<file path="src/rtl/pipe_pkg.sv">
// Shared types for the writeback tracker: register width, stage slot, FSM states.
package pipe_pkg;

    localparam int unsigned REG_BITS = 3;
    localparam int unsigned NUM_REGS = 1 << REG_BITS;

    // One pipeline stage worth of destination tracking
    typedef struct packed {
        logic [REG_BITS-1:0] dest;
        logic                regwrite;
        logic                load;
    } slot_t;

    localparam slot_t BUBBLE = '{dest: '0, regwrite: 1'b0, load: 1'b0};

    typedef enum logic [0:0] {
        IDLE,
        RESOLVE
    } state_t;

endpackage

</file>
<file path="src/rtl/stage_slot_reg.sv">
// Single resettable pipeline slot; bubble forces an empty slot on the next edge.
module stage_slot_reg
    import pipe_pkg::*;
(
    input  logic  clk,
    input  logic  reset,
    input  logic  bubble,
    input  slot_t d,
    output slot_t q
);

    // Capture incoming slot, or an empty one when bubbled
    always_ff @(posedge clk or posedge reset) begin
        if (reset) begin
            q <= BUBBLE;
        end else if (bubble) begin
            q <= BUBBLE;
        end else begin
            q <= d;
        end
    end

endmodule

</file>
<file path="src/rtl/writeback_tracker.sv">
// Tracks destination tags through EX/MEM/WB, exposes them to the hazard unit,
// keeps a pending-write scoreboard and holds fetch while a branch resolves.
module writeback_tracker
    import pipe_pkg::*;
#(
    parameter int unsigned BRANCH_LAT = 2
) (
    input  logic                clk,
    input  logic                reset,
    input  logic                Stall,
    input  logic                Flush,
    input  logic                IssueValid,
    input  logic [REG_BITS-1:0] IssueRd,
    input  logic                IssueRegWrite,
    input  logic                IssueLoad,
    input  logic                BranchD,
    input  logic                ForSignalD,
    output logic [REG_BITS-1:0] WB1,
    output logic                RegWriteM,
    output logic                LoadM,
    output logic [REG_BITS-1:0] WB2,
    output logic                RegWriteW,
    output logic [REG_BITS-1:0] WB3,
    output logic [NUM_REGS-1:0] Pending,
    output logic                FetchHold
);

    localparam int unsigned CNT_BITS = 3;

    slot_t issue_slot;
    slot_t ex_q, mem_q, wb_q, ret_q;
    logic  ex_bubble;

    state_t             state_q, state_d;
    logic [CNT_BITS-1:0] cnt_q, cnt_d;
    logic               branch_accept;

    // Build the decode slot; R0 writes never count as register writes
    always_comb begin
        issue_slot          = BUBBLE;
        issue_slot.dest     = IssueRd;
        issue_slot.regwrite = IssueRegWrite && (IssueRd != '0);
        issue_slot.load     = IssueLoad;
    end

    // Flush and Stall both collapse to a single bubble
    assign ex_bubble = Flush || Stall || !IssueValid;

    stage_slot_reg u_ex (
        .clk    (clk),
        .reset  (reset),
        .bubble (ex_bubble),
        .d      (issue_slot),
        .q      (ex_q)
    );

    // Downstream stages always advance, independent of Stall
    stage_slot_reg u_mem (
        .clk    (clk),
        .reset  (reset),
        .bubble (1'b0),
        .d      (ex_q),
        .q      (mem_q)
    );

    stage_slot_reg u_wb (
        .clk    (clk),
        .reset  (reset),
        .bubble (1'b0),
        .d      (mem_q),
        .q      (wb_q)
    );

    stage_slot_reg u_ret (
        .clk    (clk),
        .reset  (reset),
        .bubble (1'b0),
        .d      (wb_q),
        .q      (ret_q)
    );

    assign WB1       = mem_q.dest;
    assign RegWriteM = mem_q.regwrite;
    assign LoadM     = mem_q.load;
    assign WB2       = wb_q.dest;
    assign RegWriteW = wb_q.regwrite;
    assign WB3       = ret_q.dest;

    // Only the retired destination is observable
    logic unused_ret;
    assign unused_ret = ret_q.regwrite ^ ret_q.load;

    // Scoreboard: one bit per register with a write still in flight
    always_comb begin
        Pending = '0;
        if (ex_q.regwrite)  Pending[ex_q.dest]  = 1'b1;
        if (mem_q.regwrite) Pending[mem_q.dest] = 1'b1;
        if (wb_q.regwrite)  Pending[wb_q.dest]  = 1'b1;
        Pending[0] = 1'b0;
    end

    assign branch_accept = (BranchD || ForSignalD) && IssueValid && !Stall;

    // Branch FSM next state; branches seen while resolving are ignored
    always_comb begin
        state_d = state_q;
        cnt_d   = cnt_q;
        unique case (state_q)
            IDLE: begin
                if (branch_accept) begin
                    state_d = RESOLVE;
                    cnt_d   = CNT_BITS'(BRANCH_LAT - 1);
                end
            end
            RESOLVE: begin
                if (Flush) begin
                    state_d = IDLE;
                    cnt_d   = '0;
                end else if (cnt_q == '0) begin
                    state_d = IDLE;
                end else begin
                    cnt_d = cnt_q - 1'b1;
                end
            end
            default: begin
                state_d = IDLE;
                cnt_d   = '0;
            end
        endcase
    end

    // Branch FSM state register
    always_ff @(posedge clk or posedge reset) begin
        if (reset) begin
            state_q <= IDLE;
            cnt_q   <= '0;
        end else begin
            state_q <= state_d;
            cnt_q   <= cnt_d;
        end
    end

    assign FetchHold = (state_q == RESOLVE);

endmodule

</file>
<file path="config.mk">
export PLATFORM = ihp-sg13g2
export DESIGN_NAME = writeback_tracker
export DESIGN_NICKNAME = d
export VERILOG_FILES = /design/src/rtl/pipe_pkg.sv /design/src/rtl/stage_slot_reg.sv /design/src/rtl/writeback_tracker.sv
export SDC_FILE = /design/constraint.sdc
export NUM_CORES = 1
export LEC_CHECK = 0
export BUFFER_PORTS_ARGS = -buffer_cell sg13g2_buf_2
export CAP_MARGIN = 20
export CORE_ASPECT_RATIO = 1.1
export CORE_MARGIN = 20
export CORE_UTILIZATION = 35
export DETAILED_ROUTE_END_ITERATION = 10
export GPL_TIMING_DRIVEN = 0
export SLEW_MARGIN = 25
export SYNTH_ARGS = -nofsm -noshare
export SYNTH_HDL_FRONTEND = slang
export SYNTH_SLANG_ARGS = --single-unit
</file>
<file path="constraint.sdc">
create_clock -name clk -period 0.95 [get_ports clk]
set_input_delay 0.0475 -clock clk [delete_from_list [all_inputs] [get_ports clk]]
set_output_delay 0.0475 -clock clk [all_outputs]
set_load 0.05 [all_outputs]
</file>
==> key figures <==
Run status
  • Status: completed

Timing
  • Setup total negative slack: 0 ns
  • Final Hold Fails: 0
  • Max-slew headroom: 0.912
  • Setup ws final: 0.0241 ns
  • Final setup violating endpoints: 0
  • Final period demand of the worst path: between 0.9 and 1 ns
  • RSZ-0062 raised after global routing: true
  • Actual slew at the worst max-slew pin: around 0.22 ns
  • Hold Slack: between 0.06 and 0.07 ns
  • Worst clock skew: about 0.008 ns
  • Fin crit share: 0.975
  • Max-fanout violation count: 0
  • Max Slew Vio Count: 0
  • Max Fclk: 1.08 GHz

Logic synthesis
  • Yosys warning count: 1
  • Post-Syn Area per Cell: roughly 19 um^2
  • Sequential cell area fraction in the yosys report: 0.629
  • Area share of the leading cell type in the synthesized netlist: 0.629
  • Syn_nets: 100
  • Synth area leader: dfrbpq_1
  • Mapped Area: 0.00163 mm^2
  • Flops & latches, synth: 21
  • Top post-synthesis cells by area: dfrbpq_1 (63%), nand3_1 (9.4%), nor2b_1 (5.0%)
  • Post-Syn Instances: 88
  • Distinct cells, synth: 19

Routing
  • Routed length on Metal2: approximately 1.8 mm
  • ANT nets after route: 0
  • WL Metal3: roughly 1.7 mm
  • Routed WL per cell: about 24 um
  • Metal4 routed WL: roughly 76 um
  • DRC Markers: 0
  • Routed WL: 3.53 mm
  • Drt via density: approximately 5.5
  • Via count: just over 800
  • First drt pass iteration count: 4
  • Initial DRC count: 36

Floorplanning
  • Die W: roughly 110 um
  • I/O Pins: 33
  • FP Rows: 18
  • Tap cells: 0
  • Initial Util: 0.371
  • Total core area: 0.00441 mm^2
  • Vert. Die Dim: 112 um
  • Die area: approximately 0.012 mm^2

Placed design
  • Setup WS pre-CTS: between 0.15 and 0.2 ns
  • Final Wtd Congestion: around 0.54
  • IO Port Bufs: 31
  • Post-DP HPWL: roughly 2.6 mm

Critical path
  • Crit. End Element: primary output
  • R2R setup slack: between 0.15 and 0.2 ns
  • WP buf/inv: 1
  • Cell family with most CP delay: flip-flops
  • R2R depth: 3
  • Worst setup SP type: flop
  • WS Path Type: flop to primary output
  • Arrival time worst endpoint: 0.88 ns
  • CP max FO: 7
  • Worst stage delay on the critical path: roughly 0.24 ns
  • Worst path cell trace: nor2b_2, a22oi_1, o21ai_1, buf_4
  • Data required time of the worst path: 0.90 ns
  • Critical path's slowest cell: dfrbpq_2
  • Critical path depth: 4

Global routing
  • Vias in the first global route: between 700 and 800
  • Largest net degree at the start of global routing: 9
  • Total gr overflow: 0
  • Global-route wire length before repair: 5.18 mm
  • Total track usage: 0.0425
  • Initial antenna violation count: 0

Clocking
  • CTS tree: done
  • Clock-pin slew on the worst setup and hold paths: 0.07 ns
  • TritonCTS buffer count: 5
  • Clock tree buffer depth: 2
  • Worst-Skew Late Latency: approximately 0.20 ns
  • H-Tree Depth: 2
  • CTS root buffer: buf_2
  • Clock Sink Count: 21

Pwr
  • Peak VDD IR: ~0.0045 V
  • Pwr Density: ~740 mW/mm^2
  • Overall Power: between 1.5 and 2 mW
  • P_leak: 144 nW

Finish
  • Commonest cells after routing, fill and taps aside: buf_2 (29), nand3_1 (17), buf_1 (16)
  • # diodes: 0
  • FILL cells: approximately 260
  • Nets: about 160
  • Most common cell after layout, fill and taps aside: buf_2
  • Finished Core Util: 0.523
  • Register Area: between 0.001 and 0.0015 mm^2
  • Multi-input gate area: 602 um^2
  • Area Growth Syn to Fin: 41.1%
  • Layout cell share with drive strength beyond 1: 0.408

Run
  • MaxCap Viol Count: 0

Min path
  • Hold WC Path Type: primary input to flop
  • Hold Crit Depth: 4
-- worst register-to-register path, stage delays in order, from the launching register on --
cell and delay [ns]:
dfrbpq_1 0.25, nor2b_1 0.19, nand4_1 0.14, o21ai_1 0.05
-- report_power, final --
| part | switching (mW) | internal, mW | total, mW |
|---|---|---|---|
| Sequential | 0.0236 | 1.23 | 1.26 |
| Combinational | 0.0898 | 0.0664 | 0.156 |
| Clock | 0.190 | 0.115 | 0.304 |
| Total | 0.303 | 1.41 | 1.72 |
-- per-layer routing --
layer   global-route usage  vias up  part of all wire
Metal1                   -      438                 -
Metal2               0.107      354              0.51
Metal3              0.0684       16              0.47
Metal4                   0        0             0.022
Metal5                   0        -                 0
-- layout make-up --
class,count,share of cell area
clock buffer,5,0.0197
buffer,1,0.00315
sequential,21,0.455
inverter,4,0.0102
tie,1,0.00315
clock inverter,3,0.00708
multi-input combinational,61,0.261
timing repair buffer,51,0.241
-- kinds of logic after synthesis --
logic type | Yosys count | share of synthesized area
and+or+nand+nor | 51 | 0.286
DFF | 21 | 0.629
AOI/OAI and AO/OA | 10 | 0.0621
buffers and inverters | 5 | 0.0178
other | 1 | 0.00444
-- sequential cells by signal (all words and copies together) (netlist names) --
signal,flops
FetchHold,1
u_ex.q,5
u_mem.q,5
cnt_q,3
u_wb.q,4
u_ret.q,3
-- path summary, 6_finish.rpt --
path,startpoint,endpoint
hold / removal,Stall,FetchHold
setup / recovery,u_wb.q[4],Pending[4]
setup reg to reg,FetchHold,cnt_q[1]
hold reg to reg,u_ex.q[0],u_mem.q[0]
max in group asynchronous,reset,FetchHold
min in group asynchronous,reset,u_wb.q[4]
-- Yosys cell counts --
cell type / count
and3_1: 1
a21oi_1: 2
nor2b_1: 9
nor2_1: 5
tielo: 1
nor3_1: 1
o21ai_1: 4
dfrbpq_1: 21
nand3_1: 17
a22oi_1: 3
inv_1: 4
a21oi_2: 1
nand4_1: 5
or2_1: 1
or3_1: 1
and2_1: 4
buf_1: 1
nand2_1: 5
nor2b_2: 2
-- what timing repair did --
action                                  in CTS  in global routing
cloned                                       0                  0
setup buffers                                0                 11
resized for setup                           15                 17
hold buffers                                 3                  2
pin swaps                                    0                 10
endpoints found under the hold margin        3                  2
endpoints found under the setup margin       6                  7
-- through the flow --
stage / instances / cell area (um^2)
after global routing: 147 / 2310
after global placement: 119 / 1920
after floorplan: 88 / 1640
final: 147 / 2310
after detailed placement: 123 / 1950
after CTS: 134 / 2110
Power figures use the tool's default switching activity.
